### config.mk
export PLATFORM = ihp-sg13g2
export DESIGN_NAME = bcd_score_keeper
export DESIGN_NICKNAME = d
export VERILOG_FILES = /design/src/rtl/score_pkg.sv /design/src/rtl/bcd_digit_addsub.sv /design/src/rtl/bcd_score_keeper.sv
export SDC_FILE = /design/constraint.sdc
export NUM_CORES = 1
export LEC_CHECK = 0
export ABC_AREA = 1
export BUFFER_PORTS_ARGS = -buffer_cell sg13g2_buf_2
export CELL_PAD_IN_SITES_DETAIL_PLACEMENT = 1
export CELL_PAD_IN_SITES_GLOBAL_PLACEMENT = 1
export CORE_MARGIN = 35
export CORE_UTILIZATION = 45
export DETAILED_ROUTE_END_ITERATION = 7
export PLACE_DENSITY_LB_ADDON = 0.1
export SYNTH_ARGS = -nofsm -noshare
export SYNTH_HDL_FRONTEND = slang
export SYNTH_HIERARCHICAL = 1
export SYNTH_SLANG_ARGS = --single-unit
### constraint.sdc
create_clock -name clock -period 4.1 [get_ports clock]
set_input_delay 0.82 -clock clock [delete_from_list [all_inputs] [get_ports clock]]
set_output_delay 0.82 -clock clock [all_outputs]
set_load 0.005 [all_outputs]
### src/rtl/score_pkg.sv
// Shared BCD types and constants for the score keeper and its digit slice.
package score_pkg;

  localparam logic [3:0] BCD_MAX_DIGIT = 4'd9;

  typedef logic [3:0] bcd_digit_t;

  typedef enum logic [1:0] {
    OP_NONE = 2'd0,
    OP_ADD  = 2'd1,
    OP_SUB  = 2'd2
  } op_e;

  // Award amounts above a single decimal digit are clipped to 9.
  function automatic bcd_digit_t clamp_step(input logic [3:0] s);
    return (s > BCD_MAX_DIGIT) ? BCD_MAX_DIGIT : s;
  endfunction

endpackage

### src/rtl/bcd_digit_addsub.sv
// One decimal digit of a ripple BCD adder/subtractor; cin/cout carry either
// the decimal carry (add) or the decimal borrow (subtract).
module bcd_digit_addsub
  import score_pkg::*;
(
  input  bcd_digit_t digit_i,
  input  bcd_digit_t operand_i,
  input  logic       sub_i,
  input  logic       cin_i,
  output bcd_digit_t digit_o,
  output logic       cout_o
);

  logic [4:0] sum;
  logic [4:0] sum_adj;
  logic [4:0] diff;

  always_comb begin
    sum     = {1'b0, digit_i} + {1'b0, operand_i} + {4'd0, cin_i};
    sum_adj = sum - 5'd10;
    diff    = {1'b0, digit_i} - {1'b0, operand_i} - {4'd0, cin_i};
    digit_o = digit_i;
    cout_o  = 1'b0;
    if (sub_i) begin
      // A negative difference wraps modulo 16; adding 10 restores the decimal digit.
      if (diff[4]) begin
        digit_o = diff[3:0] + 4'd10;
        cout_o  = 1'b1;
      end else begin
        digit_o = diff[3:0];
      end
    end else begin
      if (sum > 5'd9) begin
        digit_o = sum_adj[3:0];
        cout_o  = 1'b1;
      end else begin
        digit_o = sum[3:0];
      end
    end
  end

endmodule

### src/rtl/bcd_score_keeper.sv
// Packed-BCD score counter driven by asynchronous right/wrong strobes, with
// saturation, per-game best tracking and a score-changed pulse.
module bcd_score_keeper
  import score_pkg::*;
#(
  parameter int DIGITS      = 2,
  parameter int SYNC_STAGES = 2
) (
  input  logic                  clock,
  input  logic                  reset,
  input  logic                  right,
  input  logic                  wrong,
  input  logic [3:0]            step,
  input  logic                  new_game,
  output logic [4*DIGITS-1:0]   score,
  output logic [4*DIGITS-1:0]   best,
  output logic                  saturated,
  output logic                  changed
);

  localparam int W        = 4 * DIGITS;
  localparam int CH_RIGHT = 0;
  localparam int CH_WRONG = 1;
  localparam logic [W-1:0] ALL_NINES = {DIGITS{BCD_MAX_DIGIT}};

  logic [1:0] raw_in;
  logic [1:0] evt;

  logic [SYNC_STAGES-1:0] fill_q, fill_d;
  logic                   fill_done;

  logic [W-1:0] score_q, score_d;
  logic [W-1:0] best_q, best_d;
  logic         saturated_q, saturated_d;
  logic         changed_q, changed_d;

  assign raw_in = {wrong, right};

  // Marks when the synchronizers hold real input samples rather than reset zeros.
  always_comb fill_d = {fill_q[SYNC_STAGES-2:0], 1'b1};
  assign fill_done = fill_q[SYNC_STAGES-1];

  always_ff @(posedge clock or negedge reset) begin
    if (!reset) fill_q <= '0;
    else        fill_q <= fill_d;
  end

  genvar gi;
  for (gi = 0; gi < 2; gi++) begin : g_chan
    logic [SYNC_STAGES-1:0] sync_q, sync_d;
    logic                   edge_q, edge_d;
    logic                   arm_q, arm_d;

    // A channel only arms after seeing its input low, so a level already high
    // at reset release never counts as an edge.
    always_comb begin
      sync_d = {sync_q[SYNC_STAGES-2:0], raw_in[gi]};
      edge_d = sync_q[SYNC_STAGES-1];
      arm_d  = arm_q | (fill_done & ~sync_q[SYNC_STAGES-1]);
    end

    always_ff @(posedge clock or negedge reset) begin
      if (!reset) begin
        sync_q <= '0;
        edge_q <= 1'b0;
        arm_q  <= 1'b0;
      end else begin
        sync_q <= sync_d;
        edge_q <= edge_d;
        arm_q  <= arm_d;
      end
    end

    assign evt[gi] = sync_q[SYNC_STAGES-1] & ~edge_q & arm_q;
  end

  op_e op;

  always_comb begin
    op = OP_NONE;
    if (!new_game) begin
      if (evt[CH_RIGHT] && !evt[CH_WRONG])      op = OP_ADD;
      else if (evt[CH_WRONG] && !evt[CH_RIGHT]) op = OP_SUB;
    end
  end

  logic              sub_mode;
  bcd_digit_t        lsd_operand;
  logic [DIGITS:0]   carry;
  logic [W-1:0]      chain_result;

  assign sub_mode    = (op == OP_SUB);
  assign lsd_operand = sub_mode ? 4'd1 : clamp_step(step);
  assign carry[0]    = 1'b0;

  for (gi = 0; gi < DIGITS; gi++) begin : g_digit
    bcd_digit_t operand;
    assign operand = (gi == 0) ? lsd_operand : 4'd0;

    bcd_digit_addsub u_digit (
      .digit_i   (score_q[4*gi +: 4]),
      .operand_i (operand),
      .sub_i     (sub_mode),
      .cin_i     (carry[gi]),
      .digit_o   (chain_result[4*gi +: 4]),
      .cout_o    (carry[gi+1])
    );
  end

  // Carry out of the top digit means overflow (add) or a decrement below zero (sub).
  always_comb begin
    score_d     = score_q;
    best_d      = best_q;
    saturated_d = saturated_q;
    if (new_game) begin
      best_d      = (score_q > best_q) ? score_q : best_q;
      score_d     = '0;
      saturated_d = 1'b0;
    end else begin
      case (op)
        OP_ADD: begin
          if (carry[DIGITS]) begin
            score_d     = ALL_NINES;
            saturated_d = 1'b1;
          end else begin
            score_d = chain_result;
          end
        end
        OP_SUB: begin
          if (!carry[DIGITS]) score_d = chain_result;
        end
        default: ;
      endcase
    end
  end

  assign changed_d = (score_d != score_q);

  always_ff @(posedge clock or negedge reset) begin
    if (!reset) begin
      score_q     <= '0;
      best_q      <= '0;
      saturated_q <= 1'b0;
      changed_q   <= 1'b0;
    end else begin
      score_q     <= score_d;
      best_q      <= best_d;
      saturated_q <= saturated_d;
      changed_q   <= changed_d;
    end
  end

  assign score     = score_q;
  assign best      = best_q;
  assign saturated = saturated_q;
  assign changed   = changed_q;

endmodule

Word-level counts from Yosys, hierarchy flattened

Index checks and enable logic that the tools add are counted.
Widths: inputs -> output; s select.

Add/sub/neg operators: 8
Magnitude comparators: 4
Equality and inequality tests: 3
Muxes and demuxes: 24
Bitwise logic cells: 12
Reductions and logical operators: 8

Operator list:

| kind                | number |
|---|---|
| $mux 4              | 8 |
| $mux 8              | 3 |
| $pmux 8 s2          | 1 |
| $gt 5x4->1 const B  | 2 |
| $mux 1              | 9 |
| $add 4x4->4 const B | 2 |
| $gt 8x8->1          | 1 |
| $ne 8x8->1          | 1 |
| $sub 4x4->4 const B | 2 |
| $and 1x1->1         | 6 |
| $mux 2              | 3 |
| $add 4x1->5         | 1 |
| $add 4x4->5         | 1 |
| $sub 4x1->5         | 1 |
| $sub 4x4->5         | 1 |
| $gt 4x4->1 const B  | 1 |
| $not 1->1           | 4 |
| $reduce_and 2->1    | 2 |
| $reduce_bool 2->1   | 2 |
| $eq 2x1->1 const B  | 1 |
| $eq 2x2->1 const B  | 1 |
| $logic_and 1x1->1   | 2 |
| $logic_not 1->1     | 2 |
| $or 1x1->1          | 2 |

Register bits: 28
Input bits: 9
Output and inout bits: 18
Logic and storage cells: 70

Logic depth before layout (Yosys ltp)

Gate-level depths: netlist of the first run.

Depth after elaboration: 22
Mapped depth: 40
Gate-level depth less buffers: 40

By module

Netlist of the first run, hierarchy kept.

By module, submodules not included:

| module           | times used | cells each | area each (um2) | sequential area each (um2) |
|---|---|---|---|---|
| bcd_score_keeper | 1          | 193        | 2,805.0         | 1,371.7 |
| bcd_digit_addsub | 2          | 75         | 687.7           | 0.0 |

Worst setup path before layout of the first run

No wires, ideal clock.

Path type: input-to-reg
Start point: input new_game
End point: register changed_q (netlist: changed)
Setup time: 0.120 ns
Arrival time: 3.174 ns
Data required time: 3.980 ns
Slack: 0.806 ns
Cell stages on the path: 33
Path buffers: 2
Cells stage by stage: buf_16 -> nor3_2 -> nand2_2 -> and3_1 -> xor2_1 -> nand2_2 -> nand2_2 -> xor2_1 -> inv_1 -> nand2_2 -> nand2_2 -> nand2_2 -> nand2_1 -> o21ai_1 -> inv_1 -> a21oi_2 -> nor2_1 -> a21oi_1 -> nand2_1 -> nand2_1 -> nand2_1 -> nand2_2 -> inv_1 -> o21ai_1 -> inv_2 -> nand3_1 -> and2_1 -> buf_4 -> nor3_2 -> nor2_1 -> nand2_1 -> nor2_1 -> nand2_1

Cells in the longest elaborated chain, start to end: 15
Elaborated cells between the ends (all ways): 31
Classes of those cells: add/sub: 8; order compare: 2; eq/ne: 3; mux: 18

RTL lines:

| what                             | line                                             | text |
|---|---|---|
| from (decl)                      | bcd_score_keeper.sv:14                           | `input logic new_game,` |
| $mux 2 *                         | bcd_score_keeper.sv:81                           | `if (!new_game) begin` |
| $eq 2x2->1 *                     | bcd_score_keeper.sv:92                           | `assign sub_mode = (op == OP_SUB);` |
| $mux 4 *                         | bcd_score_keeper.sv:93                           | `assign lsd_operand = sub_mode ? 4'd1 : clamp_step(step);` |
| via g_digit[0].operand[1]        | bcd_score_keeper.sv:97                           | `bcd_digit_t operand;` |
| $add 4x4->5                      | bcd_digit_addsub.sv:19                           | `sum = {1'b0, digit_i} + {1'b0, operand_i} + {4'd0, cin_i};` |
| $gt 5x4->1                       | bcd_digit_addsub.sv:33                           | `if (sum > 5'd9) begin` |
| $mux 1                           | bcd_digit_addsub.sv:33                           |  |
| $mux 1 *                         | bcd_digit_addsub.sv:24                           | `if (sub_i) begin` |
| via carry[1]                     | bcd_score_keeper.sv:89                           | `logic [DIGITS:0] carry;` |
| [2 not listed]                   | n/a                                              |  |
| $mux 1                           | bcd_digit_addsub.sv:33                           |  |
| $mux 1 *                         | bcd_digit_addsub.sv:24                           |  |
| via carry[2]                     | bcd_score_keeper.sv:89                           |  |
| $mux 8, on equally long branches | bcd_score_keeper.sv:130, bcd_score_keeper.sv:122 |  |
| $pmux 8 s2 *                     | bcd_score_keeper.sv:120                          | `case (op)` |
| $mux 8 *                         | bcd_score_keeper.sv:115                          | `if (new_game) begin` |
| $ne 8x8->1 *                     | bcd_score_keeper.sv:137                          | `assign changed_d = (score_d != score_q);` |
| via changed_d                    | bcd_score_keeper.sv:35                           | `logic changed_q, changed_d;` |
| to (signal assigned)             | bcd_score_keeper.sv:149                          | `changed_q <= changed_d;` |
| to (decl)                        | bcd_score_keeper.sv:35                           |  |

The timed path passes the listed nets; every way through them passes the cells marked *.
A chain may end at the register's enable or synchronous reset.

Worst setup path after layout of the first run

Same ends and word-level chain as after synthesis.

==> results.py, run 1 <==
metrics = {
    "drt": {
        "drt-wirelength-per-cell_um": 22.0,
        "wl_metal2_um": 5090,
        "drt_pass_1_iters": 4,
        "dr_wl_metal3_um": 3630,
        "routed-wl-metal4_um": 72,
        "routed_vias": 2132,
        "finalWirelength_um": 8790,
        "drcViolationCount": 0,
        "viasPerCell": 5.34,
        "drt_iter0_markers": 86,
        "drtAntennaViolNets": 0,
    },
    "sta": {
        "fmaxAchievable_mhz": 270,
        "worst_max_slew_margin_expressed_relative_to_the_limit_pct": 88.1,
        "tightest_slew_ps": 299,
        "final.min_clock_period_ps": 3700,
        "report.final.hold_viol_count": 0,
        "layout_worst_path_cycle_share_pct": 90.4,
        "timing.setup.tns_ps": 0,
        "timing.clock.skew_ps": 6.31,
        "slew_viol_final": 0,
        "final.setup.worst_slack_ps": 396,
        "rsz_0062_raised_after_global_routing": "no",
        "report.final.setup_viol": 0,
        "drv_fanout": 0,
    },
    "pwr": {
        "powerDensity_nw_per_um2": 204,
        "total_leakage_power_nw": 231,
        "total_power_mw": 0.937,
        "irDropWorstVdd_mv": 1.74,
    },
    "floorplanning": {
        "core_area_um2": 8710,
        "floorplan.die.width_um": 166,
        "design.portCount": 27,
        "die_area_um2": 27700,
        "tap-cell-count": 0,
        "rows": 24,
        "floorplan.die.height_um": 166,
        "initial_core_util_pct": 48.0,
    },
    "layout": {
        "syn2layout_area_growth_pct": 10.1,
        "layout.area.seq_um2": 1370,
        "multi_input_area_um2": 2450,
        "layout.cells.most_common": "sg13g2_nand2_1",
        "mostFrequentLayoutCells": "sg13g2_nand2_1, sg13g2_inv_1, sg13g2_nand2_2, sg13g2_nand3_1, sg13g2_dfrbpq_1",
        "finalNetCount": 410,
        "final_layout_size_suffix_gt1_share_pct": 18.3,
        "diodes": 0,
        "num-fill-cells": 682,
    },
    "yosys": {
        "postSynthCellCount": 343,
        "syn-cell-area_um2": 4180,
        "area_share_of_the_largest_cell_type_after_synthesis_pct": 32.8,
        "synth_top_cell_by_area": "sg13g2_dfrbpq_1",
        "synth.top_cells.by_area": "sg13g2_dfrbpq_1, sg13g2_nand2_1, sg13g2_nand2_2",
        "ys_seq_area_share_pct": 32.8,
        "ys.warnings.count": 5,
        "synth-seq-cells": 28,
        "avgSynthCellArea_um2": 12.2,
        "synthDistinctLibCells": 26,
    },
    "clock_tree": {
        "ctsLongestPathBuffers": 2,
        "cts_tree": "built",
        "holdBufCountCts": 0,
        "clk-insertion-delay-late_ps": 200,
        "clock-root-buffer": "sg13g2_buf_4",
        "cts_buffers": 5,
        "cts.sink_count": 28,
        "post_cts.resized_instances": 0,
        "clkTransAtPathRegs_ps": 50,
        "htree_levels": 2,
        "cts_setup_buffers": 0,
    },
    "run": {
        "maxCapViolCount": 0,
    },
    "grt": {
        "antenna_violations_before_repair": 0,
        "grt-ovfl-total": 0,
        "global_route_wire_length_before_repair_um": 14100,
        "grt_pass1_vias": 2304,
        "gr-usage-all-layers_pct": 4.22,
        "grt_max_degree": 9,
    },
    "run_status": {
        "status": "complete, no violations",
    },
    "setup_path": {
        "cp_slowest_stage_delay_ps": 220,
        "crit_arrival_ps": 3790,
        "cpMaxStageDelayCell": "sg13g2_and2_1",
        "max_fanout_on_critical_path": 7,
        "critPathKind": "primary input to register",
        "startpoint_type": "primary input",
        "worst-r2r-setup-slack_ps": 840,
        "path_common_cell": "sg13g2_nand2_1",
        "cpLargestDelayFamily": "simple AND/OR/NAND/NOR gates",
        "endpoint_kind": "register",
        "critical_path.n_buffers_inverters": 6,
        "critical_path_rt_ps": 4190,
    },
    "place": {
        "placement.io_buffers": 26,
        "gp_routability_congestion": 0.489,
        "dp.final_hpwl_um": 7290,
        "dpl_worst_slack_ps": 200,
    },
    "hold_path": {
        "hold_class": "register to register",
    },
}
[power breakdown]
group / internal (mW) / total (mW) / switching (mW)
sequential: 0.424 / 0.451 / 0.0273
clock: 0.0452 / 0.104 / 0.0584
combinational: 0.147 / 0.382 / 0.235
[Yosys cell counts]
library cell and instances:
sg13g2_nand2_2 34, sg13g2_xor2_1 10, sg13g2_o21ai_1 7, sg13g2_a22oi_1 1, sg13g2_nand4_1 2, sg13g2_a21oi_1 16, sg13g2_inv_2 1, sg13g2_and2_1 1
sg13g2_tielo 1, sg13g2_buf_4 2, sg13g2_nand2b_1 13, sg13g2_nor3_2 4, sg13g2_nand3b_1 8, sg13g2_nor2_1 20, sg13g2_dfrbpq_1 28, sg13g2_xnor2_1 11
sg13g2_buf_16 1, sg13g2_tiehi 1, sg13g2_buf_8 1, sg13g2_and3_1 2, sg13g2_nand3_1 34, sg13g2_nor2b_1 4, sg13g2_nor2_2 1, sg13g2_a21oi_2 2
sg13g2_inv_1 43, sg13g2_nand2_1 95
[worst register-to-register path, delay by kind of cell (launching register included)]
| family | cells | stage delay [ps] |
|---|---|---|
| AND/OR/NAND/NOR | 22 | 1830 |
| buffers and inverters | 5 | 380 |
| flip-flops | 1 | 220 |
| AO/OA/AOI/OAI | 6 | 700 |
[worst paths after layout]
kind	from	endpoint	cells past startpoint
max in group asynchronous	reset	score[2]	3
worst max-delay path	new_game	changed	33
worst min-delay path	g_chan[0].sync_q[0]	g_chan[0].sync_q[1]	0
worst min register to register	g_chan[0].sync_q[0]	g_chan[0].sync_q[1]	0
worst max register to register	g_chan[1].sync_q[1]	changed	33
min in group asynchronous	reset	best[7]	1
[logic make-up after synthesis]
kind of cell,after synthesis,synth area share [%]
simple gates,218,45.5
buf+inv,48,8.12
flops,28,32.8
compound gates,26,5.95
xor+xnor,21,7.29
other cells,2,0.347
[stage by stage]
stage	area, µm²	instances	utilization [%]	hold WS (ps)
after floorplan	4290	358	-	184
after global placement	4530	394	52.0	184
after detailed placement	4530	394	52.0	185
after CTS	4600	399	52.8	199
after global routing	4600	399	52.8	206
final	4600	399	52.8	198
[per-layer routing]
metal | up-vias | track usage (%) | part of all wire (%)
Metal5 | - | 0 | 0
Metal1 | 1184 | - | -
Metal2 | 926 | 11.1 | 58
Metal3 | 22 | 6.26 | 41
Metal4 | 0 | 0 | 0.82
[registers in the layout, indices dropped and copies added (netlist names)]
register	flops
changed	1
g_chan.edge_q	2
score	8
saturated	1
g_chan.arm_q	2
fill_q	2
g_chan.sync_q	4
best	8
[final cells by class]
cell class / instances / area share [%]
Tie cell: 17 / 2.68
Multi-Input combinational cell: 265 / 53.4
Timing Repair Buffer: 40 / 7.33
Clock buffer: 5 / 1.58
Inverter: 44 / 5.24
Sequential cell: 28 / 29.8
(Power assumes the default switching activity.)
==> inputs of run 2 (changes only) <==
- CORE_ASPECT_RATIO: unset -> 0.9
- CORE_UTILIZATION: 45 -> 41
- clock period: 4.1 -> 3.1 ns (I/O delays scaled with it)
==> run 2 against run 1 <==
Against the previous run: sequential share of layout area shrank 4.1 points; clock skew is essentially flat; die area grew 5.7%; global-route usage grew 0.12 points; power grew 45%; setup slack lost 270 ps; register-to-register slack lost 610 ps; largest power group is now combinational logic; via count grew 13%.
==> results.py, run 2 (synthesized netlist as in run 1, its figures left out) <==
metrics = {
    "floorplanning": {
        "core_area_um2": 9620,
        "initial_core_util_pct": 43.4,
        "die_area_um2": 29300,
        "tap-cell-count": 0,
        "floorplan.die.height_um": 166,
        "rows": 24,
        "design.portCount": 27,
        "floorplan.die.width_um": 176,
    },
    "layout": {
        "multi_input_area_um2": 2530,
        "layout.cells.most_common": "sg13g2_buf_1",
        "post-route-util_pct": 55.5,
        "final_layout_size_suffix_gt1_share_pct": 21.5,
        "finalNetCount": 486,
        "syn2layout_area_growth_pct": 27.7,
        "num-fill-cells": 774,
        "mostFrequentLayoutCells": "sg13g2_buf_1, sg13g2_nand2_1, sg13g2_nand2_2",
        "layout.area.seq_um2": 1370,
        "diodes": 0,
        "layout.cells.non_filler": 475,
    },
    "clock_tree": {
        "clock-root-buffer": "sg13g2_buf_4",
        "cts_buffers": 5,
        "htree_levels": 2,
        "holdBufCountCts": 0,
        "cts_tree": "built",
        "clk-insertion-delay-late_ps": 200,
        "cts.sink_count": 28,
        "ctsLongestPathBuffers": 2,
        "clkTransAtPathRegs_ps": 50,
    },
    "sta": {
        "tightest_slew_ps": 351,
        "worst_max_slew_margin_expressed_relative_to_the_limit_pct": 86.0,
        "layout_worst_path_cycle_share_pct": 96.1,
        "rsz_0062_raised_after_global_routing": "yes",
        "fmaxAchievable_mhz": 336,
        "timing.clock.skew_ps": 6.60,
        "final.min_clock_period_ps": 2980,
        "report.final.hold_viol_count": 0,
        "report.final.setup_viol": 0,
        "drv_fanout": 0,
        "slew_viol_final": 0,
    },
    "setup_path": {
        "critPathKind": "primary input to register",
        "endpoint_kind": "register",
        "cpMaxStageDelayCell": "sg13g2_xor2_1",
        "max_fanout_on_critical_path": 4,
        "startpoint_type": "primary input",
        "cp_slowest_stage_delay_ps": 140,
        "cpLargestDelayFamily": "simple AND/OR/NAND/NOR gates",
        "rr_startpoint": "g_chan[0].sync_q[1]",
        "critical_path_rt_ps": 3190,
        "crit_arrival_ps": 3070,
        "critical_path.n_buffers_inverters": 6,
        "critical_path.startpoint": "new_game",
        "path_common_cell": "sg13g2_nand2_2",
    },
    "drt": {
        "routed_vias": 2403,
        "viasPerCell": 5.06,
        "finalWirelength_um": 9800,
        "drt-wirelength-per-cell_um": 20.6,
        "wl_metal2_um": 5650,
        "drt_iter0_markers": 68,
        "routed-wl-metal4_um": 130,
        "drt_pass_1_iters": 4,
        "drtAntennaViolNets": 0,
        "dr_wl_metal3_um": 4020,
        "drcViolationCount": 0,
    },
    "pwr": {
        "p_clk_share_pct": 10.1,
        "total_leakage_power_nw": 237,
        "irDropWorstVdd_mv": 3.46,
        "switching_share_pct": 34.2,
        "powerDensity_nw_per_um2": 254,
        "total_power_mw": 1.36,
        "p_comb_share_pct": 46.0,
        "internal_power_summed_over_all_cells_mw": 0.892,
        "pwr-share-seq_pct": 43.9,
        "p_sw_mw": 0.464,
    },
    "run": {
        "maxCapViolCount": 0,
    },
    "grt": {
        "grt-ovfl-total": 0,
        "global_route_wire_length_before_repair_um": 15300,
        "grt_max_degree": 9,
        "antenna_violations_before_repair": 0,
        "gr-usage-all-layers_pct": 4.34,
        "grt_pass1_vias": 2544,
    },
    "run_status": {
        "status": "complete, no violations",
    },
    "place": {
        "gp_routability_congestion": 0.478,
        "placement.io_buffers": 26,
        "dp.final_hpwl_um": 7970,
        "dp.cells": 453,
    },
    "hold_path": {
        "hold_class": "register to register",
        "hold_path.startpoint": "fill_q[0]",
    },
}
==> run 2: changes by cell type in the layout (fill, tap and decap cells not counted), sizes merged <==
cell / before / now
buf: 45 / 121
==> run 2: worst reg2reg max path, delay by kind of cell (launching register included) <==
kind                   cells  stage delay [ps]
AND/OR/NAND/NOR           31             1950
buffers and inverters      5              360
flip-flops                 1              200
AO/OA/AOI/OAI              2              150
XOR/XNOR                   1              110
==> run 2: repair_timing <==
item | in CTS | in global routing
setup buffers | 1 | 17
gates resized for setup | 3 | 29
setup endpoints to repair | 1 | 9
pin swaps | 0 | 26
==> run 2: final timing paths <==
| path | depth (start not counted) | slack [ps] | endpoint |
|---|---|---|---|
| worst max-delay path | 34 | 120 | changed |
| worst min-delay path | 0 | 200 | fill_q[1] |
| worst max register to register | 39 | 230 | changed |
| worst min register to register | 0 | 200 | fill_q[1] |
| max in group asynchronous | 3 | 1900 | g_chan[1].sync_q[1] |
| min in group asynchronous | 1 | 660 | best[7] |
==> run 2: metrics by stage <==
stage          setup slack (ps)  setup TNS (ps)  hold slack [ps]  cell area [µm²]
4_1_cts                    27.1               0              198             5050
3_3_place_gp               -138            -138              185             4950
6_report                    122               0              197             5340
3_5_place_dp               -294            -947              185             4960
5_1_grt                    -173            -330              198             5340
2_1_floorplan              6.35               0              184             4290
==> run 2: layout make-up <==
cell class	count	share of cell area, %
tie cells	17	2.31
inverters	44	4.55
clock buffers	5	1.36
flip-flops and latches	28	25.7
repair buffers	116	18.6
multi-input cells	265	47.5
==> run 2: power by group through the flow <==
stage	sequential (mW)	clock (mW)	combinational, mW
global route	0.602	0.148	0.702
CTS	0.596	0.139	0.574
floorplan	0.600	0	0.350
global placement	0.601	0	0.542
finish	0.596	0.137	0.624
detailed placement	0.603	0	0.564
==> run 2: routing by layer <==
metal / up-vias / share of wire [%] / track usage (%)
Metal3: 18 / 41 / 6.74
Metal4: 0 / 1.3 / 0
Metal5: - / 0 / 0
Metal2: 1044 / 58 / 11.0
Metal1: 1341 / - / -
==> inputs of run 3 (changes only) <==
- CORE_UTILIZATION: 41 -> 40
==> run 3 against run 2 <==
Against the previous run: utilization fell by 1.1 points; sequential power barely moved; combinational power fell by 3.7%; final cell count fell by 0.63%; clock skew barely moved; count of clock-buffer cells in the layout did not move; first-iteration DRC count rose by 54%; sequential share of layout area rose by 0.15 points.
==> results.py, run 3 (synthesized netlist as in run 1, its figures left out) <==
metrics = {
    "layout": {
        "layout.area.seq_um2": 1370,
        "diodes": 0,
        "num-fill-cells": 775,
        "finalNetCount": 483,
        "mostFrequentLayoutCells": "sg13g2_nand2_1, sg13g2_buf_1, sg13g2_nand2_2",
        "final_layout_size_suffix_gt1_share_pct": 22.7,
        "syn2layout_area_growth_pct": 27.0,
        "multi_input_area_um2": 2550,
    },
    "grt": {
        "gr-usage-all-layers_pct": 4.45,
        "global_route_wire_length_before_repair_um": 15800,
        "grt_max_degree": 9,
        "antenna_violations_before_repair": 0,
        "grt_pass1_vias": 2562,
        "grt-ovfl-total": 0,
    },
    "sta": {
        "layout_worst_path_cycle_share_pct": 99.2,
        "worst_max_slew_margin_expressed_relative_to_the_limit_pct": 86.7,
        "timing.setup.tns_ps": 0,
        "drv_fanout": 0,
        "report.final.hold_viol_count": 0,
        "report.final.setup_viol": 0,
        "timing.clock.skew_ps": 6.38,
        "final.min_clock_period_ps": 3070,
        "tightest_slew_ps": 332,
        "rsz_0062_raised_after_global_routing": "yes",
        "slew_viol_final": 0,
        "fmaxAchievable_mhz": 325,
    },
    "clock_tree": {
        "cts_tree": "built",
        "clk-insertion-delay-late_ps": 200,
        "cts_buffers": 5,
        "ctsLongestPathBuffers": 2,
        "htree_levels": 2,
        "clock-root-buffer": "sg13g2_buf_4",
        "clkTransAtPathRegs_ps": 50,
        "holdBufCountCts": 0,
        "cts.sink_count": 28,
    },
    "pwr": {
        "powerDensity_nw_per_um2": 251,
        "irDropWorstVdd_mv": 6.00,
        "total_leakage_power_nw": 250,
        "total_power_mw": 1.33,
    },
    "drt": {
        "drt_iter0_markers": 105,
        "drcViolationCount": 0,
        "routed_vias": 2449,
        "finalWirelength_um": 10100,
        "viasPerCell": 5.19,
        "drtAntennaViolNets": 0,
        "drt_pass_1_iters": 4,
        "drt-wirelength-per-cell_um": 21.4,
    },
    "run_status": {
        "status": "complete, no violations",
    },
    "floorplanning": {
        "design.portCount": 27,
        "initial_core_util_pct": 42.9,
        "tap-cell-count": 0,
        "die_area_um2": 29700,
        "floorplan.die.width_um": 178,
        "rows": 24,
        "core_area_um2": 9750,
        "floorplan.die.height_um": 167,
    },
    "setup_path": {
        "max_fanout_on_critical_path": 5,
        "path_common_cell": "sg13g2_nand2_2",
        "cpMaxStageDelayCell": "sg13g2_nand3b_1",
        "critical_path_rt_ps": 3190,
        "startpoint_type": "primary input",
        "cp_slowest_stage_delay_ps": 190,
        "crit_arrival_ps": 3160,
        "critPathKind": "primary input to register",
        "endpoint_kind": "register",
    },
    "place": {
        "placement.io_buffers": 26,
        "gp_routability_congestion": 0.489,
        "dp.final_hpwl_um": 8250,
    },
    "run": {
        "maxCapViolCount": 0,
    },
    "hold_path": {
        "hold_class": "register to register",
    },
}
==> run 3: area by class of cell <==
type	count	share of cell area, %
Clock buffer	5	1.37
Inverter	44	4.68
Multi-Input combinational cell	265	48.1
Sequential cell	28	25.8
Tie cell	17	2.32
Timing Repair Buffer	113	17.7
==> run 3: worst max-delay path, delay by kind of cell <==
| kind | cells | cell delay, ps |
|---|---|---|
| AND/OR/NAND/NOR | 28 | 1670 |
| buffers and inverters | 7 | 540 |
| AO/OA/AOI/OAI | 3 | 230 |
| XOR/XNOR | 1 | 110 |
==> run 3: report_power, final <==
| group | internal [mW] | total [mW] | switching (mW) |
|---|---|---|---|
| logic | 0.254 | 0.601 | 0.347 |
| clock network | 0.0598 | 0.136 | 0.0762 |
| registers | 0.560 | 0.596 | 0.0356 |
| total | 0.874 | 1.33 | 0.459 |
==> run 3: routing by layer <==
metal / vias to the layer above / routed length [µm] / track usage [%]
Metal3: 23 / 3950 / 6.66
Metal4: 0 / 110 / 0
Metal2: 1089 / 6040 / 11.6
Metal5: - / 0 / 0
Metal1: 1337 / - / -
==> run 3: final timing paths <==
| kind | start | to | slack, ps | depth (start not counted) |
|---|---|---|---|---|
| worst min-delay path | g_chan[0].sync_q[0] | g_chan[0].sync_q[1] | 200 | 0 |
| max in group asynchronous | reset | score[4] | 2000 | 3 |
| worst max-delay path | step[1] | changed | 30 | 39 |
| worst max register to register | g_chan[0].sync_q[1] | changed | 140 | 41 |
| min in group asynchronous | reset | g_chan[1].sync_q[0] | 650 | 1 |
| worst min register to register | g_chan[0].sync_q[0] | g_chan[0].sync_q[1] | 200 | 0 |
==> run 3: what timing repair did <==
item	4_1_cts	5_1_grt
pin swaps	1	24
gates resized for setup	0	36
cloned	0	0
endpoints found under the hold margin	0	0
setup endpoints to repair	1	7
setup buffers	1	15
==> run 3: stage by stage <==
stage / hold WS (ps) / worst slack (ps) / instance area, µm² / util [%] / cells
6_report: 198 / 26.2 / 5310 / 54.4 / 472
5_1_grt: 206 / -210 / 5310 / 54.4 / 472
4_1_cts: 199 / 20.3 / 5040 / 51.7 / 459
3_5_place_dp: 186 / -231 / 4960 / 50.9 / 453
3_3_place_gp: 184 / -113 / 4960 / 50.9 / 453
2_1_floorplan: 184 / 6.35 / 4290 / - / 358
